This run uses the ASAP7 PDK with modified .lib files. The gates' delay, capacitance and power values were changed, so the results differ from those of the original ASAP7. The other PDK files (.lef, .gds, wire RC) are unchanged.

===== src/rtl/sine_lut.sv =====
// sine_lut: registered 256-entry sine ROM, phase[31:24] -> offset-binary 8-bit sample.
// Only the first quarter-wave magnitude is stored. The second quarter is mirrored,
// and the negative half is formed as 128 - magnitude. The quarter-wave is stored as
// an offset from mid-scale, 0..127. With this scheme, entry[i] + entry[i+128] == 256
// holds exactly.
module sine_lut (
    input  logic        clk,
    input  logic        reset,
    input  logic        enable,
    input  logic [31:0] phase,
    output logic [7:0]  sine
);

    logic [7:0] idx;
    logic [6:0] half_pos;   // position inside the current half period, 0..127
    logic [6:0] qtr_pos;    // folded into the first quarter, 0..64
    logic [6:0] mag;        // |sample - 128|, 0..127
    logic [7:0] sine_d;
    logic [7:0] sine_q;

    assign idx      = phase[31:24];
    assign half_pos = idx[6:0];

    // Fold the second quarter (65..127) back onto 63..1. The value 128 - k wraps into 7 bits as -k.
    always_comb begin
        qtr_pos = half_pos;
        if (half_pos[6] && (half_pos[5:0] != 6'd0))
            qtr_pos = 7'd0 - half_pos;
    end

    // Quarter-wave magnitude ROM: round(127*sin(2*pi*k/256)) for k = 0..64.
    always_comb begin
        mag = 7'd0;
        case (qtr_pos)
            7'd0:  mag = 7'd0;    7'd1:  mag = 7'd3;    7'd2:  mag = 7'd6;
            7'd3:  mag = 7'd9;    7'd4:  mag = 7'd12;   7'd5:  mag = 7'd16;
            7'd6:  mag = 7'd19;   7'd7:  mag = 7'd22;   7'd8:  mag = 7'd25;
            7'd9:  mag = 7'd28;   7'd10: mag = 7'd31;   7'd11: mag = 7'd34;
            7'd12: mag = 7'd37;   7'd13: mag = 7'd40;   7'd14: mag = 7'd43;
            7'd15: mag = 7'd46;   7'd16: mag = 7'd49;   7'd17: mag = 7'd51;
            7'd18: mag = 7'd54;   7'd19: mag = 7'd57;   7'd20: mag = 7'd60;
            7'd21: mag = 7'd63;   7'd22: mag = 7'd65;   7'd23: mag = 7'd68;
            7'd24: mag = 7'd71;   7'd25: mag = 7'd73;   7'd26: mag = 7'd76;
            7'd27: mag = 7'd78;   7'd28: mag = 7'd81;   7'd29: mag = 7'd83;
            7'd30: mag = 7'd85;   7'd31: mag = 7'd88;   7'd32: mag = 7'd90;
            7'd33: mag = 7'd92;   7'd34: mag = 7'd94;   7'd35: mag = 7'd96;
            7'd36: mag = 7'd98;   7'd37: mag = 7'd100;  7'd38: mag = 7'd102;
            7'd39: mag = 7'd104;  7'd40: mag = 7'd106;  7'd41: mag = 7'd107;
            7'd42: mag = 7'd109;  7'd43: mag = 7'd111;  7'd44: mag = 7'd112;
            7'd45: mag = 7'd113;  7'd46: mag = 7'd115;  7'd47: mag = 7'd116;
            7'd48: mag = 7'd117;  7'd49: mag = 7'd118;  7'd50: mag = 7'd120;
            7'd51: mag = 7'd121;  7'd52: mag = 7'd122;  7'd53: mag = 7'd122;
            7'd54: mag = 7'd123;  7'd55: mag = 7'd124;  7'd56: mag = 7'd125;
            7'd57: mag = 7'd125;  7'd58: mag = 7'd126;  7'd59: mag = 7'd126;
            7'd60: mag = 7'd126;  7'd61: mag = 7'd127;  7'd62: mag = 7'd127;
            7'd63: mag = 7'd127;  7'd64: mag = 7'd127;
            default: mag = 7'd0;
        endcase
    end

    // Next sample: reset to mid-scale, load on enable, otherwise hold.
    always_comb begin
        sine_d = sine_q;
        if (reset)
            sine_d = 8'd128;
        else if (enable)
            sine_d = idx[7] ? (8'd128 - {1'b0, mag}) : (8'd128 + {1'b0, mag});
    end

    // Output register. This keeps any combinational path from phase to sine out of the design.
    always_ff @(posedge clk) begin
        sine_q <= sine_d;
    end

    assign sine = sine_q;

endmodule


===== config.mk =====
export PLATFORM = asap7
export DESIGN_NAME = sine_lut
export DESIGN_NICKNAME = d
export VERILOG_FILES = /design/src/rtl/sine_lut.sv
export SDC_FILE = /design/constraint.sdc
export NUM_CORES = 1
export LEC_CHECK = 0
export ABC_AREA = 1
export BUFFER_PORTS_ARGS = -buffer_cell BUFx2_ASAP7_75t_R
export CAP_MARGIN = 20
export CORE_MARGIN = 1
export CORE_UTILIZATION = 31
export CORNER = WC
export DETAILED_ROUTE_END_ITERATION = 12
export GPL_TIMING_DRIVEN = 0
export RECOVER_POWER = 25
export SETUP_SLACK_MARGIN = 2.0
export SLEW_MARGIN = 10
export SYNTH_ARGS = -nofsm -noshare
export SYNTH_HDL_FRONTEND = slang
export SYNTH_SLANG_ARGS = --single-unit
export WC_NLDM_LIB_FILES = /design/modified/asap7sc7p5t_AO_RVT_SS_nldm_211120.lib /design/modified/asap7sc7p5t_INVBUF_RVT_SS_nldm_220122.lib /design/modified/asap7sc7p5t_OA_RVT_SS_nldm_211120.lib /design/modified/asap7sc7p5t_SIMPLE_RVT_SS_nldm_211120.lib /design/modified/asap7sc7p5t_SEQ_RVT_SS_nldm_220123.lib

===== constraint.sdc =====
# times in ps, capacitances in fF
create_clock -name clk -period 530 [get_ports clk]
set_clock_uncertainty 10 [all_clocks]
set_input_delay 106 -clock clk [delete_from_list [all_inputs] [get_ports clk]]
set_output_delay 106 -clock clk [all_outputs]
set_load 0.5 [all_outputs]

===== asap7_excerpts/config.mk =====
# Excerpt of asap7/config.mk
# A value set with ?= is a default, which the design's own settings replace.
export DONT_USE_CELLS          = *x1p*_ASAP7* *xp*_ASAP7*
export DONT_USE_CELLS          += SDF* ICG*
export IO_PLACER_H             ?= M4
export IO_PLACER_V             ?= M5
export MIN_ROUTING_LAYER       ?= M2
export MIN_CLK_ROUTING_LAYER   ?= M4
export MAX_ROUTING_LAYER       ?= M7

===== asap7_excerpts/tech.lef =====
# Excerpt of asap7/lef/asap7_tech_1x_201209.lef
LAYER M2
  TYPE ROUTING ;
  DIRECTION HORIZONTAL ;
  WIDTH 0.018 ;
  PITCH 0.045 0.036 ;
END M2
LAYER M3
  TYPE ROUTING ;
  DIRECTION VERTICAL ;
  PITCH 0.036 ;
  WIDTH 0.018 ;
END M3
LAYER M4
  TYPE ROUTING ;
  DIRECTION HORIZONTAL ;
  PITCH 0.048 ;
  WIDTH 0.024 ;
END M4
LAYER M5
  TYPE ROUTING ;
  DIRECTION VERTICAL ;
  PITCH 0.048 ;
  WIDTH 0.024 ;
END M5
LAYER M6
  TYPE ROUTING ;
  DIRECTION HORIZONTAL ;
  PITCH 0.064 ;
  WIDTH 0.032 ;
END M6
LAYER M7
  TYPE ROUTING ;
  DIRECTION VERTICAL ;
  PITCH 0.064 ;
  WIDTH 0.032 ;
  TYPE ROUTING ;
  DIRECTION VERTICAL ;
END M7
# Excerpt of asap7/lef/asap7sc7p5t_28_R_1x_220121a.lef
SITE asap7sc7p5t
  CLASS CORE ;
  SIZE 0.054 BY 0.270 ;
END asap7sc7p5t

===== asap7_excerpts/setRC.tcl =====
# Excerpt of asap7/setRC.tcl
# Resistance in kohm and capacitance in fF, per um of wire. Final timing uses extracted values instead.
set_layer_rc -layer M2 -resistance 4.62311E-02 -capacitance 1.84542E-01
set_layer_rc -layer M3 -resistance 3.63251E-02 -capacitance 1.53955E-01
set_layer_rc -layer M4 -resistance 2.03083E-02 -capacitance 1.89434E-01
set_layer_rc -layer M5 -resistance 1.93005E-02 -capacitance 1.71593E-01
set_layer_rc -layer M6 -resistance 1.18619E-02 -capacitance 1.76146E-01
set_layer_rc -layer M7 -resistance 1.25311E-02 -capacitance 1.47030E-01
set_wire_rc -signal -resistance 3.23151E-02 -capacitance 1.73323E-01
set_wire_rc -clock -resistance 5.13971E-02 -capacitance 1.44549E-01

===== asap7_excerpts/modified/cells.lib =====
/* Modified .lib (not the original ASAP7 values) */
/* An excerpt, not the whole library; the values are the modified ones that the flow read. Cells:
   for some kinds of gate, the type with the most total area after synthesis of the first run. It
   also covers part of the worst setup path after synthesis of the first run. Some of that path's
   arcs have their delay table, with only the index points near the path's slews and loads. The
   other tables are samples, cut to their first index points. Units and nominal conditions, the same
   in each file, are given once. Everything else is left out. */
/* /design/modified/asap7sc7p5t_AO_RVT_SS_nldm_211120.lib (modified) */
library (asap7sc7p5t_AO_RVT_SS_nldm_211120) {
  delay_model : table_lookup;
  capacitive_load_unit (1,ff);
  leakage_power_unit : "1pW";
  time_unit : "1ps";
  voltage_unit : "1V";
  nom_voltage : 0.63;
  lu_table_template (delay_template_7x7_x1) {
    variable_1 : input_net_transition;
    variable_2 : total_output_net_capacitance;
  }
  power_lut_template (power_template_7x7_x1) {
    variable_1 : input_transition_time;
    variable_2 : total_output_net_capacitance;
  }
  cell (AOI21x1_ASAP7_75t_R) {
    area : 0.11664;
    leakage_power () {
      value : 850.122;
    }
    pin (Y) {
      direction : output;
      function : "(!A1 * !B) + (!A2 * !B)";
      timing () {
        related_pin : "A2";
        timing_sense : negative_unate;
        timing_type : combinational;
        cell_fall (delay_template_7x7_x1) {
          index_1 ("20, 40, 80");
          index_2 ("0.72, 1.44");
          values ( \
            "9.70669, 11.9016", \
            "12.3021, 14.8771", \
            "16.1177, 19.4222" \
          );
        }
      }
      internal_power () {
        related_pin : "B";
        when : "(!A1 * !A2)";
        rise_power (power_template_7x7_x1) {
          index_1 ("5, 10");
          index_2 ("0.36, 0.72, 1.44");
          values ( \
            "0.152496, 0.154363, 0.156179", \
            "0.149867, 0.150858, 0.153428" \
          );
        }
      }
    }
    pin (A1) {
      direction : input;
      capacitance : 1.23534;
    }
    pin (A2) {
      direction : input;
      capacitance : 1.06242;
    }
    pin (B) {
      direction : input;
      capacitance : 1.27962;
    }
  }
}
/* /design/modified/asap7sc7p5t_INVBUF_RVT_SS_nldm_220122.lib (modified) */
library (asap7sc7p5t_INVBUF_RVT_SS_nldm_211120) {
  lu_table_template (delay_template_7x7_x1) {
    variable_1 : input_net_transition;
    variable_2 : total_output_net_capacitance;
  }
  cell (BUFx6f_ASAP7_75t_R) {
    area : 0.1458;
    leakage_power () {
      value : 2602.55;
    }
    pin (Y) {
      direction : output;
      function : "A";
      timing () {
        related_pin : "A";
        timing_sense : positive_unate;
        timing_type : combinational;
        cell_rise (delay_template_7x7_x1) {
          index_1 ("20, 40, 80");
          index_2 ("5.76, 11.52, 23.04");
          values ( \
            "29.8465, 36.5101, 49.2132", \
            "36.4116, 43.1712, 55.8653", \
            "45.89, 52.7456, 65.4894" \
          );
        }
      }
    }
    pin (A) {
      direction : input;
      capacitance : 1.3319;
    }
  }
  cell (INVx1_ASAP7_75t_R) {
    area : 0.04374;
    leakage_power () {
      value : 657.657;
    }
    pin (Y) {
      direction : output;
      function : "!A";
    }
    pin (A) {
      direction : input;
      capacitance : 0.821848;
    }
  }
  cell (INVx3_ASAP7_75t_R) {
    area : 0.0729;
    pin (Y) {
      direction : output;
      function : "!A";
      timing () {
        related_pin : "A";
        timing_sense : negative_unate;
        timing_type : combinational;
        cell_rise (delay_template_7x7_x1) {
          index_1 ("10, 20");
          index_2 ("5.76, 11.52, 23.04");
          values ( \
            "12.596, 20.7322, 36.9944", \
            "14.9501, 23.1585, 39.4029" \
          );
        }
      }
    }
    pin (A) {
      direction : input;
      capacitance : 2.33188;
    }
  }
}
/* /design/modified/asap7sc7p5t_OA_RVT_SS_nldm_211120.lib (modified) */
library (asap7sc7p5t_OA_RVT_SS_nldm_211120) {
  lu_table_template (delay_template_7x7_x1) {
    variable_1 : input_net_transition;
    variable_2 : total_output_net_capacitance;
  }
  power_lut_template (power_template_7x7_x1) {
    variable_1 : input_transition_time;
    variable_2 : total_output_net_capacitance;
  }
  cell (OAI21x1_ASAP7_75t_R) {
    area : 0.11664;
    leakage_power () {
      value : 1584.64;
    }
    pin (Y) {
      direction : output;
      function : "(!A1 * !A2) + (!B)";
      timing () {
        related_pin : "A2";
        timing_sense : negative_unate;
        timing_type : combinational;
        cell_fall (delay_template_7x7_x1) {
          index_1 ("5, 10, 20, 40");
          index_2 ("2.88, 5.76, 11.52");
          values ( \
            "11.4549, 18.4954, 32.5516", \
            "12.247, 19.3032, 33.3548", \
            "13.738, 20.8101, 34.8857", \
            "16.6809, 23.8301, 37.8209" \
          );
        }
      }
      internal_power () {
        related_pin : "B";
        when : "(!A1 * A2)";
        rise_power (power_template_7x7_x1) {
          index_1 ("5, 10");
          index_2 ("0.72, 1.44, 2.88");
          values ( \
            "0.296757, 0.30047, 0.303728", \
            "0.291482, 0.295187, 0.30044" \
          );
        }
      }
    }
    pin (A1) {
      direction : input;
      capacitance : 1.47038;
    }
    pin (A2) {
      direction : input;
      capacitance : 1.25034;
    }
    pin (B) {
      direction : input;
      capacitance : 1.66961;
    }
  }
}
/* /design/modified/asap7sc7p5t_SIMPLE_RVT_SS_nldm_211120.lib (modified) */
library (asap7sc7p5t_SIMPLE_RVT_SS_nldm_211120) {
  lu_table_template (delay_template_7x7_x1) {
    variable_1 : input_net_transition;
    variable_2 : total_output_net_capacitance;
  }
  power_lut_template (power_template_7x7_x1) {
    variable_1 : input_transition_time;
    variable_2 : total_output_net_capacitance;
  }
  cell (AND2x2_ASAP7_75t_R) {
    area : 0.08748;
    leakage_power () {
      value : 1693.85;
    }
    pin (Y) {
      direction : output;
      function : "(A * B)";
      timing () {
        related_pin : "A";
        timing_sense : positive_unate;
        timing_type : combinational;
        cell_fall (delay_template_7x7_x1) {
          index_1 ("10, 20");
          index_2 ("1.44, 2.88");
          values ( \
            "19.4436, 22.3827", \
            "21.6402, 24.5862" \
          );
        }
      }
    }
    pin (A) {
      direction : input;
      capacitance : 0.653344;
    }
    pin (B) {
      direction : input;
      capacitance : 0.715966;
    }
  }
  cell (NAND2x1_ASAP7_75t_R) {
    area : 0.08748;
    leakage_power () {
      value : 622.139;
    }
    pin (Y) {
      direction : output;
      function : "(!A) + (!B)";
      timing () {
        related_pin : "B";
        timing_sense : negative_unate;
        timing_type : combinational;
        cell_rise (delay_template_7x7_x1) {
          index_1 ("10, 20, 40, 80");
          index_2 ("0.72, 1.44, 2.88");
          values ( \
            "8.37666, 11.348, 17.0177", \
            "10.5288, 13.3918, 19.1201", \
            "13.8633, 17.6326, 23.5335", \
            "18.4639, 23.5873, 31.5753" \
          );
        }
      }
      internal_power () {
        related_pin : "B";
        rise_power (power_template_7x7_x1) {
          index_1 ("5, 10, 20");
          index_2 ("0.72, 1.44");
          values ( \
            "0.125416, 0.129338", \
            "0.120265, 0.125177", \
            "0.116265, 0.118914" \
          );
        }
      }
    }
    pin (A) {
      direction : input;
      capacitance : 1.31336;
    }
    pin (B) {
      direction : input;
      capacitance : 1.31271;
    }
  }
  cell (NOR2x1_ASAP7_75t_R) {
    area : 0.08748;
    leakage_power () {
      value : 689.79;
    }
    pin (Y) {
      direction : output;
      function : "(!A * !B)";
      timing () {
        related_pin : "A";
        timing_sense : negative_unate;
        timing_type : combinational;
        cell_rise (delay_template_7x7_x1) {
          index_1 ("5, 10");
          index_2 ("0.72, 1.44");
          values ( \
            "13.2475, 17.6651", \
            "14.798, 19.2483" \
          );
        }
      }
    }
    pin (A) {
      direction : input;
      capacitance : 1.3539;
    }
    pin (B) {
      direction : input;
      capacitance : 1.37614;
    }
  }
  cell (OR2x2_ASAP7_75t_R) {
    area : 0.08748;
    leakage_power () {
      value : 993.676;
    }
    pin (Y) {
      direction : output;
      function : "(A) + (B)";
      timing () {
        related_pin : "A";
        timing_sense : positive_unate;
        timing_type : combinational;
        cell_rise (delay_template_7x7_x1) {
          index_1 ("5, 10");
          index_2 ("1.44, 2.88");
          values ( \
            "19.3484, 23.2841", \
            "20.7451, 24.6771" \
          );
        }
      }
    }
    pin (A) {
      direction : input;
      capacitance : 0.534528;
    }
    pin (B) {
      direction : input;
      capacitance : 0.550108;
    }
  }
  cell (XOR2x2_ASAP7_75t_R) {
    area : 0.16038;
    leakage_power () {
      value : 1909.09;
    }
    pin (Y) {
      direction : output;
      function : "(A * !B) + (!A * B)";
      timing () {
        related_pin : "A";
        timing_sense : positive_unate;
        timing_type : combinational;
        when : "!B";
        cell_rise (delay_template_7x7_x1) {
          index_1 ("5, 10, 20");
          index_2 ("1.44, 2.88, 5.76");
          values ( \
            "29.1569, 34.5461, 43.8317", \
            "30.4426, 35.8203, 45.0993", \
            "32.6573, 38.0348, 47.2989" \
          );
        }
      }
    }
    pin (A) {
      direction : input;
      capacitance : 0.872673;
    }
    pin (B) {
      direction : input;
      capacitance : 0.928191;
    }
  }
}
/* /design/modified/asap7sc7p5t_SEQ_RVT_SS_nldm_220123.lib (modified) */
library (asap7sc7p5t_SEQ_RVT_SS_nldm_220123) {
  lu_table_template (delay_template_7x7) {
    variable_1 : input_net_transition;
    variable_2 : total_output_net_capacitance;
  }
  cell (DFFHQNx1_ASAP7_75t_R) {
    area : 0.2916;
    leakage_power () {
      value : 1700.05;
    }
    pin (QN) {
      direction : output;
      function : "IQN";
      timing () {
        related_pin : "CLK";
        timing_sense : non_unate;
        timing_type : rising_edge;
        cell_rise (delay_template_7x7) {
          index_1 ("5, 10, 20");
          index_2 ("0.72, 1.44, 2.88");
          values ( \
            "68.8935, 76.5347, 89.0468", \
            "70.7005, 78.3365, 90.8545", \
            "74.3807, 82.0118, 94.5251" \
          );
        }
      }
    }
    pin (CLK) {
      direction : input;
      capacitance : 0.580629;
    }
    pin (D) {
      direction : input;
      capacitance : 0.682144;
    }
    ff (IQN,IQNN) {
      clocked_on : "CLK";
      next_state : "!D";
    }
  }
}

The following results are with the modified .lib, not the original.
The excerpt's cells in the synthesized netlist of the first run --
Cells by type:
- NAND2x1 | number 43, area of all instances 3.762 um^2
- OAI21x1 | number 28, area of all instances 3.266 um^2
- AOI21x1 | number 24, area of all instances 2.799 um^2
- DFFHQNx1 | number 8, area of all instances 2.333 um^2
- AND2x2 | number 19, area of all instances 1.662 um^2
- INVx1 | number 23, area of all instances 1.006 um^2
- BUFx6f | number 5, area of all instances 0.729 um^2
- XOR2x2 | number 2, area of all instances 0.321 um^2
- NOR2x1 | number 1, area of all instances 0.087 um^2
- OR2x2 | number 1, area of all instances 0.087 um^2
- INVx3 | number 1, area of all instances 0.073 um^2
- types not in the excerpt (15) | number 67, area of all instances 7.115 um^2
- all cells | number 222, area of all instances 23.241 um^2

Cell delays on the worst setup path before layout of the first run --
No wires, ideal clock.
Launch: kind in2reg, arrival at the input port 106.0 ps
Arcs:
- BUFx6f | pins A -> Y, transitions fall -> fall, input transition 0.0 ps, fanout 6, load 7.57 fF, arc delay 26.8 ps
- INVx3 | pins A -> Y, transitions fall -> rise, input transition 20.0 ps, fanout 6, load 5.99 fF, arc delay 15.3 ps
- AND3x1 | pins C -> Y, transitions rise -> rise, input transition 21.6 ps, fanout 3, load 3.26 fF, arc delay 34.9 ps
- OAI21x1 | pins A2 -> Y, transitions rise -> fall, input transition 33.8 ps, fanout 4, load 5.46 fF, arc delay 22.1 ps
- NAND2x2 | pins B -> Y, transitions fall -> rise, input transition 33.6 ps, fanout 7, load 9.63 fF, arc delay 29.8 ps
- BUFx6f | pins A -> Y, transitions rise -> rise, input transition 48.1 ps, fanout 10, load 9.61 fF, arc delay 42.9 ps
- AOI21x1 | pins A1 -> Y, transitions rise -> fall, input transition 29.6 ps, fanout 1, load 1.31 fF, arc delay 14.2 ps
- NAND2x1 | pins B -> Y, transitions fall -> rise, input transition 20.7 ps, fanout 1, load 1.22 fF, arc delay 12.7 ps
- AOI21x1 | pins A1 -> Y, transitions rise -> fall, input transition 16.9 ps, fanout 2, load 1.27 fF, arc delay 11.5 ps
- AND2x2 | pins A -> Y, transitions fall -> fall, input transition 17.9 ps, fanout 2, load 2.19 fF, arc delay 22.7 ps
- NAND2x1 | pins A -> Y, transitions fall -> rise, input transition 11.8 ps, fanout 1, load 1.25 fF, arc delay 12.6 ps
- OAI21x1 | pins A2 -> Y, transitions rise -> fall, input transition 17.0 ps, fanout 6, load 8.09 fF, arc delay 26.1 ps
- NAND2x1 | pins B -> Y, transitions fall -> rise, input transition 47.4 ps, fanout 2, load 2.31 fF, arc delay 22.5 ps
- AOI21x1 | pins A2 -> Y, transitions rise -> fall, input transition 27.5 ps, fanout 1, load 1.06 fF, arc delay 11.8 ps
- AOI21x1 | pins A2 -> Y, transitions fall -> rise, input transition 14.2 ps, fanout 1, load 0.68 fF, arc delay 11.3 ps
At the end point: data arrival time 423.2 ps, data required time 491.5 ps, path slack 68.3 ps

The following results are with the modified .lib, not the original.
==> results.md, run 1 <==
- RR Startpoint: sine[1]
- CP Launch Type: input port
- H-tree level count: 1
- Pwr/cell area: 3680 nW/um^2
- Clk root buf: BUFx2
- Dpl hpwl: 345 microns
- Share of cells above drive strength 1: 33.9%
- # DRC: 0
- PostCTS Resize Cnt: 0
- End of the worst register-to-register path: sine[1]
- First-pass GRT wire length: 727 microns
- Highest metal used: M5
- Max Cap Viol: 0
- Logic pwr share: 65.8%
- Clock transition at the registers of the reported paths: 25 ps
- Mapped cell area: 23.2 sq um
- CP Data Arrival Time: 486 ps
- Port Buffers: 14
- Hold crit path type: in -> reg
- Vias per Instance: 5.68
- Largest register FFs: 8
- Register area: 2.33 sq um
- Area occupied by multi-input gates: 18.4 sq um
- Placed cells: 298
- Commonest non-fill, non-tap cell in the layout: NAND2x1
- Period utilization: 86.5%
- Cells after Synth: 222
- P_sw: 0.0000456 W
- End-of-flow core utilization: 36.6%
- Initial Utilization: 32.3%
- Die area: 114 sq um
- Max IR drop VDD: 0.000824 V
- Worst Path Required: 558 ps
- Critical Path Fanout Max: 10
- Critical path class: in -> reg
- Diode count: 0
- WL M3: 203 microns
- Clock Latency Late Sink: 56 ps
- TritonCTS Buffers: 3
- Number of placement rows: 31
- CTS tree: built
- P_int: 0.0000510 W
- Final TNS setup: 0 ps
- Static Leak: 165 nW
- Largest net degree at the start of global routing: 11
- Worst-case clock buffer depth: 2
- Fillers: 376
- Synth warnings: 1
- RSZ-0062 raised after global routing: false
- Via count: 1,709
- Initial drt markers: 18
- Max_slew headroom: 67.4%
- Grt ovf: 0
- R2R Setup Slk: 378 ps
- Postcts setup bufs: 0
- Non-Filler Instances: 301
- Synthesized Nets: 257
- Leading cell types in the layout, fill and taps excluded: NAND2x1 (43), OAI21x1 (28), AOI21x1 (24)
- Clk sinks: 8
- FF-to-FF path depth: 3
- Netlist cell types: 26
- Vias in the first global route: 1,667
- Final min period: 458 ps
- Worst-margin pin slew: 104 ps
- Core outline area: 71.9 sq um
- Status: finished clean
- Drt pass-1 iters: 2
- Final nets: 276
- Drt total wl: 408 microns
- Register area share after synthesis: 10.0%
- CTS Hold Bufs: 0
- Sequential power share: 24.1%
- Antenna-violating nets left: 0
- Worst Hold End: sine[0]
- Final max-slew violation count: 0
- Synth Register Bits: 8
- Worst hold start: enable
- Routed wl M4: 30 microns
- Max Clk Rate: 2180 MHz
- Sw frac: 47.1%
- Avg Cell Area, Syn: 0.105 sq um
- Die X-Extent: 10.7 microns
- Crit path capture type: register
- Hold path cells: 2
- Syn-to-layout area delta: 13.1%
- RePlAce Congestion: 0.486
- Final Hold Fails: 0
- WL M2: 169 microns
- Tot GR Track Use: 4.87%
- Avg WL per Cell: 1.36 microns
- Die Y-Extent: 10.7 microns
- Final-report setup violation count: 0
- IO Pins: 43
- Clock power frac: 10.1%
[stage by stage]
stage / area [sq um] / setup slack [ps] / total power (W) / hold slack (ps)
2_1_floorplan: 23.2 / 68.3 / 0.0000811 / 71.7
3_3_place_gp: 26.1 / 4.98 / 0.0000880 / 73.1
3_5_place_dp: 26.1 / 5.80 / 0.0000881 / 73.8
4_1_cts: 26.3 / 73.6 / 0.0000976 / 62.8
5_1_grt: 26.3 / 59.1 / 0.000101 / 60.9
6_report: 26.3 / 71.8 / 0.0000968 / 64.1
[layer usage]
metal	global-route usage, %	vias to the layer above
M5	1.09	0
M4	1.26	6
M7	0	-
M1	-	766
M6	0	0
M2	10.9	891
M3	10.2	46
[critical path: stages]
cell and delay [ps]:
BUFx2 31, BUFx6f 39, OAI21x1 31, OAI21x1 39
AOI21x1 53, AND2x2 31, OAI21x1 8, AOI21x1 15
OAI21x1 14, AND2x2 22, NAND2x1 13, OAI21x1 27
NAND2x1 25, AOI21x1 13, AOI21x1 12
[cell usage after synthesis]
| library cell | n | area, sq um |
|---|---|---|
| INVx1 | 23 | 1.01 |
| AND2x4 | 2 | 0.292 |
| OR3x1 | 1 | 0.0875 |
| BUFx4f | 2 | 0.233 |
| AND3x1 | 10 | 0.875 |
| OAI21x1 | 28 | 3.27 |
| INVx2 | 1 | 0.0583 |
| INVx4 | 2 | 0.175 |
| NAND2x1 | 43 | 3.76 |
| AO21x1 | 16 | 1.40 |
| BUFx6f | 5 | 0.729 |
| BUFx3 | 1 | 0.0875 |
| XNOR2x2 | 1 | 0.160 |
| XOR2x2 | 2 | 0.321 |
| AOI21x1 | 24 | 2.80 |
| OR2x2 | 1 | 0.0875 |
| BUFx2 | 2 | 0.146 |
| AND2x2 | 19 | 1.66 |
| NAND2x2 | 7 | 1.02 |
| AOI22x1 | 1 | 0.146 |
| INVx3 | 1 | 0.0729 |
| NOR2x1 | 1 | 0.0875 |
| OA31x2 | 1 | 0.219 |
| NAND3x1 | 3 | 0.481 |
| OA21x2 | 17 | 1.74 |
| DFFHQNx1 | 8 | 2.33 |
[power by group through the flow]
stage / Clock [W] / Sequential [W] / Combinational (W)
after floorplan: 0 / 0.0000239 / 0.0000571
after global placement: 0 / 0.0000239 / 0.0000641
after detailed placement: 0 / 0.0000240 / 0.0000642
after CTS: 0.0000100 / 0.0000233 / 0.0000642
after global routing: 0.0000108 / 0.0000234 / 0.0000670
final: 0.00000978 / 0.0000233 / 0.0000637
[cell families (layout without fill, tap and decap cells)]
kind of cell              count (synthesis)  after routing  synth area share [%]
DFF                                       8              8                  10.0
buffers and inverters                    37             54                  10.8
AOI/OAI and AO/OA                        87             87                  41.2
and+or+nand+nor                          87             87                  35.9
xor gates and xnor gates                  3              3                  2.07
[area by class of cell]
cell class | count | share of cell area [%]
multi-input combinational | 177 | 70.0
sequential | 8 | 8.87
tap | 62 | 6.88
inverter | 27 | 4.99
buffer | 10 | 4.55
timing repair buffer | 14 | 3.88
clock buffer | 3 | 0.832
[worst max-delay path by stage]
stage	start	end	slack, ps
global route	phase[24]	sine[6]	59
finish	phase[24]	sine[6]	72
CTS	phase[24]	sine[6]	74
detailed placement	phase[24]	sine[6]	6
floorplan	phase[26]	sine[6]	68
global placement	phase[24]	sine[6]	5
No activity file was read; power rests on OpenSTA's default activity.
==> run 2, diff against run 1 <==
--- a/config.mk
+++ b/config.mk
@@ -8,11 +8,14 @@
 export ABC_AREA = 1
 export BUFFER_PORTS_ARGS = -buffer_cell BUFx2_ASAP7_75t_R
 export CAP_MARGIN = 20
+export CELL_PAD_IN_SITES_DETAIL_PLACEMENT = 1
+export CELL_PAD_IN_SITES_GLOBAL_PLACEMENT = 2
 export CORE_MARGIN = 1
 export CORE_UTILIZATION = 31
 export CORNER = WC
 export DETAILED_ROUTE_END_ITERATION = 12
 export GPL_TIMING_DRIVEN = 0
+export PLACE_DENSITY_LB_ADDON = 0.1
 export RECOVER_POWER = 25
 export SETUP_SLACK_MARGIN = 2.0
 export SLEW_MARGIN = 10
The following results are with the modified .lib, not the original.
==> run 2 against run 1 <==
Sequential power about the same. Non-clock buffer count unchanged. Register-to-register slack worse by 2 ps. Design area unchanged. Worst setup slack better by 2.5 ps. Highest routed layer unchanged. Global-route usage up 0.84 points. Sequential share of layout area unchanged. Utilization unchanged. Clock power up 7%. First-iteration DRC count down 50%.
==> results.md, run 2 (same netlist as run 1, synthesis figures left out) <==
- Max_slew headroom: 68.5% (was 67.4%)
- Final-report setup violation count: 0 (unchanged)
- CTS Hold Bufs: 0 (unchanged)
- Worst Path Required: 560 ps (was 558 ps)
- Final min period: 456 ps (was 458 ps)
- Routed wl M4: 25 microns (was 30 microns)
- PostCTS Resize Cnt: 0 (unchanged)
- Drt pass-1 iters: 2 (unchanged)
- Period utilization: 86.0% (was 86.5%)
- RSZ-0062 raised after global routing: false (unchanged)
- CP Launch Type: input port (unchanged)
- Die Y-Extent: 10.7 microns (unchanged)
- Max Clk Rate: 2190 MHz (was 2180 MHz)
- Pwr/cell area: 3750 nW/um^2 (was 3680 nW/um^2)
- Max IR drop VDD: 0.000565 V (was 0.000824 V)
- Grt ovf: 0 (unchanged)
- Worst-case clock buffer depth: 2 (unchanged)
- Crit path cell chain: BUFx2 -> BUFx6f -> OAI21x1 -> OAI21x1 -> AOI21x1 -> AND2x2 -> OAI21x1 -> AOI21x1 -> OAI21x1 -> AND2x2 -> NAND2x1 -> OAI21x1 -> NAND2x1 -> AOI21x1 -> AOI21x1 (unchanged)
- Port Buffers: 14 (unchanged)
- Crit path capture type: register (unchanged)
- Placed cells: 298 (unchanged)
- WL M2: 238 microns (was 169 microns)
- Dpl hpwl: 426 microns (was 345 microns)
- Commonest non-fill, non-tap cell in the layout: NAND2x1 (unchanged)
- Clk sinks: 8 (unchanged)
- Largest register FFs: 8 (unchanged)
- Final nets: 276 (unchanged)
- Die area: 114 sq um (unchanged)
- Non-Filler Instances: 301 (unchanged)
- Worst path top cell family by delay: compound AO/OA/AOI/OAI gates (unchanged)
- Diode count: 0 (unchanged)
- CP Data Arrival Time: 486 ps (about the same)
- Worst-margin pin slew: 101 ps (was 104 ps)
- Clock Latency Late Sink: 59 ps (was 56 ps)
- Critical path class: in -> reg (unchanged)
- First-pass GRT wire length: 833 microns (was 727 microns)
- Number of placement rows: 31 (unchanged)
- Avg WL per Cell: 1.69 microns (was 1.36 microns)
- CTS tree: built (unchanged)
- Clk root buf: BUFx2 (unchanged)
- End-of-flow core utilization: 36.6% (unchanged)
- Drt total wl: 510 microns (was 408 microns)
- Final Hold Fails: 0 (unchanged)
- Final max-slew violation count: 0 (unchanged)
- Antenna-violating nets left: 0 (unchanged)
- Critical Path Fanout Max: 10 (unchanged)
- Final TNS setup: 0 ps (unchanged)
- Share of cells above drive strength 1: 33.9% (unchanged)
- Clock transition at the registers of the reported paths: 29 ps (was 25 ps)
- Initial drt markers: 9 (was 18)
- Syn-to-layout area delta: 13.1% (unchanged)
- RePlAce Congestion: 0.538 (was 0.486)
- Status: finished clean (unchanged)
- WL M3: 237 microns (was 203 microns)
- Hold crit path type: in -> reg (unchanged)
- Largest net degree at the start of global routing: 11 (unchanged)
- Postcts setup bufs: 0 (unchanged)
- Slowest stage delay, CP: 53 ps (about the same)
- H-tree level count: 1 (unchanged)
- Initial Utilization: 32.3% (unchanged)
- Vias per Instance: 6.03 (was 5.68)
- Core outline area: 71.9 sq um (unchanged)
- Static Leak: 165 nW (unchanged)
- CP most frequent cell: OAI21x1 (unchanged)
- Vias in the first global route: 1,767 (was 1,667)
- TritonCTS Buffers: 3 (unchanged)
- Die X-Extent: 10.7 microns (unchanged)
- # DRC: 0 (unchanged)
- Slowest cell on the critical path: AOI21x1 (unchanged)
- Tot GR Track Use: 5.71% (was 4.87%)
- IO Pins: 43 (unchanged)
- Leading cell types in the layout, fill and taps excluded: NAND2x1 (43), OAI21x1 (28), AOI21x1 (24) (unchanged)
- Max Cap Viol: 0 (unchanged)
- Via count: 1,814 (was 1,709)
- WP buf/inv: 2 (unchanged)
[run 2: cell counts in the layout (fill, tap and decap cells not counted)]
Identical to the previous run, type by type.
[run 2: report_power, final]
group	switching, W	internal (W)
logic	0.0000407	0.0000240
registers	0.000000846	0.0000225
clock network	0.00000596	0.00000457
total	0.0000475	0.0000510
[run 2: path summary, 6_finish.rpt]
check / from / end / slack [ps] / cells past startpoint
max: phase[24] / sine[6] / 74 / 15
min: enable / sine[0] / 62 / 2
max reg2reg: sine[2] / sine[2] / 376 / 3
min reg2reg: sine[7] / sine[7] / 74 / 2
[run 2: layout make-up]
| cell class | count | area, sq um |
|---|---|---|
| Timing Repair Buffer | 14 | 1.02 |
| Fill cell | 484 | 45.6 |
| Multi-Input combinational cell | 177 | 18.4 |
| Inverter | 27 | 1.31 |
| Sequential cell | 8 | 2.33 |
| Buffer | 10 | 1.20 |
| Tap cell | 62 | 1.81 |
| Clock buffer | 3 | 0.219 |
[run 2: per-layer routing]
metal	GRT usage (%)	part of all wire, %
M7	0	0
M2	14.8	47
M4	1.26	4.9
M6	0	0
M5	0.900	1.8
M3	10.7	46
[run 2: metrics by stage]
step / area (sq um) / power, W / hold WS (ps) / setup slack (ps)
6_report: 26.3 / 0.0000987 / 62.1 / 74.3
5_1_grt: 26.3 / 0.000103 / 59.4 / 57.7
4_1_cts: 26.3 / 0.0000994 / 61.6 / 71.6
3_5_place_dp: 26.1 / 0.0000894 / 74.1 / 2.62
3_3_place_gp: 26.1 / 0.0000895 / 73.2 / 2.75
2_1_floorplan: 23.2 / 0.0000811 / 71.7 / 68.3
[run 2: worst register-to-register path, stage by stage (launching register included)]
cell,delay [ps]
DFFHQNx1,79
INVx1,17
OA21x2,19
OA21x2,17
==> run 3, diff against run 2 <==
--- a/config.mk
+++ b/config.mk
@@ -15,7 +15,7 @@
 export CORNER = WC
 export DETAILED_ROUTE_END_ITERATION = 12
 export GPL_TIMING_DRIVEN = 0
-export PLACE_DENSITY_LB_ADDON = 0.1
+export PLACE_DENSITY_LB_ADDON = 0.08
 export RECOVER_POWER = 25
 export SETUP_SLACK_MARGIN = 2.0
 export SLEW_MARGIN = 10
The following results are with the modified .lib, not the original.
==> run 3 against run 2 <==
Worst setup slack worse by 4.0 ps. Utilization unchanged. Critical path depth did not move. Via count is 0.88% higher. Sequential share of layout area stayed put. Combinational power about the same. Flip-flop and latch count unchanged. Design area did not move. Die area unchanged. Sequential power is essentially flat. Critical endpoint unchanged. Highest routed layer unchanged.
==> results.md, run 3 (same netlist as run 1, synthesis figures left out) <==
- Status: finished clean (unchanged)
- Worst Path Required: 560 ps (about the same)
- Die X-Extent: 10.7 microns (unchanged)
- Slowest stage delay, CP: 54 ps (was 53 ps)
- Final-report setup violation count: 0 (unchanged)
- CP most frequent cell: OAI21x1 (unchanged)
- Initial drt markers: 32 (was 9)
- Vias in the first global route: 1,761 (was 1,767)
- Critical path class: in -> reg (unchanged)
- Period utilization: 86.7% (was 86.0%)
- RePlAce Congestion: 0.533 (was 0.538)
- Die area: 114 sq um (unchanged)
- Initial Utilization: 32.3% (unchanged)
- Leading cell types in the layout, fill and taps excluded: NAND2x1 (43), OAI21x1 (28), AOI21x1 (24) (unchanged)
- Routed wl M4: 20 microns (was 25 microns)
- Static Leak: 165 nW (unchanged)
- Design area: 26.3 sq um (unchanged)
- Final Total Pwr: 0.0000988 W (was 0.0000987 W)
- Grt ovf: 0 (unchanged)
- Tot GR Track Use: 5.73% (was 5.71%)
- Clock transition at the registers of the reported paths: 30 ps (was 29 ps)
- Avg WL per Cell: 1.69 microns (about the same)
- CP Launch Type: input port (unchanged)
- CTS tree: built (unchanged)
- WL M2: 239 microns (was 238 microns)
- Crit path capture type: register (unchanged)
- Clk root buf: BUFx2 (unchanged)
- Max IR drop VDD: 0.000668 V (was 0.000565 V)
- Critical Path Fanout Max: 10 (unchanged)
- Drt total wl: 508 microns (was 510 microns)
- Clk sinks: 8 (unchanged)
- Final max-slew violation count: 0 (unchanged)
- Final nets: 276 (unchanged)
- Register area: 2.33 sq um (unchanged)
- Core outline area: 71.9 sq um (unchanged)
- Max_slew headroom: 67.0% (was 68.5%)
- PostCTS Resize Cnt: 0 (unchanged)
- Max Cap Viol: 0 (unchanged)
- Syn-to-layout area delta: 13.1% (unchanged)
- Hold crit path type: in -> reg (unchanged)
- Pwr/cell area: 3760 nW/um^2 (was 3750 nW/um^2)
- RR Startpoint: sine[2] (unchanged)
- Area occupied by multi-input gates: 18.4 sq um (unchanged)
- Max Clk Rate: 2180 MHz (was 2190 MHz)
- First-pass GRT wire length: 841 microns (was 833 microns)
- Worst-case clock buffer depth: 2 (unchanged)
- Setup crit start: phase[24] (unchanged)
- CP Data Arrival Time: 490 ps (was 486 ps)
- Vias per Instance: 6.08 (was 6.03)
- Dpl hpwl: 424 microns (was 426 microns)
- Antenna-violating nets left: 0 (unchanged)
- Clock Latency Late Sink: 59 ps (about the same)
- Worst path top cell family by delay: compound AO/OA/AOI/OAI gates (unchanged)
- Slowest cell on the critical path: AOI21x1 (unchanged)
- Final min period: 460 ps (was 456 ps)
- CTS Hold Bufs: 0 (unchanged)
- Drt pass-1 iters: 2 (unchanged)
- Commonest non-fill, non-tap cell in the layout: NAND2x1 (unchanged)
- Crit path cell chain: BUFx2 -> BUFx6f -> OAI21x1 -> OAI21x1 -> AOI21x1 -> AND2x2 -> OAI21x1 -> AOI21x1 -> OAI21x1 -> AND2x2 -> NAND2x1 -> OAI21x1 -> NAND2x1 -> AOI21x1 -> AOI21x1 (unchanged)
- Via count: 1,830 (was 1,814)
- Largest register FFs: 8 (unchanged)
- WL M3: 240 microns (was 237 microns)
- Number of placement rows: 31 (unchanged)
- # DRC: 0 (unchanged)
- H-tree level count: 1 (unchanged)
- Placement Cell Area: 26.1 sq um (unchanged)
- Largest net degree at the start of global routing: 11 (unchanged)
- Diode count: 0 (unchanged)
- Worst-margin pin slew: 106 ps (was 101 ps)
- WP buf/inv: 2 (unchanged)
- Share of cells above drive strength 1: 33.9% (unchanged)
- Die Y-Extent: 10.7 microns (unchanged)
- Worst hold start: enable (unchanged)
- RSZ-0062 raised after global routing: false (unchanged)
- IO Pins: 43 (unchanged)
- Postcts setup bufs: 0 (unchanged)
- TritonCTS Buffers: 3 (unchanged)
- Port Buffers: 14 (unchanged)
- Fillers: 486 (was 484)
- Final Hold Fails: 0 (unchanged)
-- run 3: cell counts in the layout (fill, tap and decap cells not counted) --
Identical to the previous run, type by type.
-- run 3: final cells by class --
type	instances	share of cell area (%)
buffer	10	4.55
timing repair buffer	14	3.88
multi-input combinational	177	70.0
tap	62	6.88
sequential	8	8.87
inverter	27	4.99
clock buffer	3	0.832
-- run 3: metrics by stage --
stage,util [%],setup TNS [ps],hold slack (ps),setup WS [ps],std cells
floorplan,-,0,71.7,68.3,222
finish,36.6,0,60.9,70.3,301
detailed placement,36.3,-0.366,73.7,-0.366,298
global placement,36.3,0,73.1,2.59,298
CTS,36.6,0,60.8,69.0,301
global route,36.6,0,62.4,56.1,301
-- run 3: routing by layer --
metal / global-route usage (%) / share of wire (%) / vias up
M1: - / - / 766
M2: 14.6 / 47 / 1010
M3: 11.1 / 47 / 43
M4: 1.26 / 3.9 / 11
M5: 0.675 / 1.4 / 0
M6: 0 / 0 / 0
M7: 0 / 0 / -
-- run 3: final timing paths --
path             end  slack [ps]  depth (start not counted)
max reg2reg  sine[2]         375                          3
max          sine[6]          70                         15
min          sine[0]          61                          2
min reg2reg  sine[7]          73                          2
-- run 3: power by group --
group          leakage [nW]  switching [W]  internal (W)
Combinational           151      0.0000409     0.0000240
Clock                  1.30     0.00000587    0.00000457
Sequential             12.5    0.000000860     0.0000225
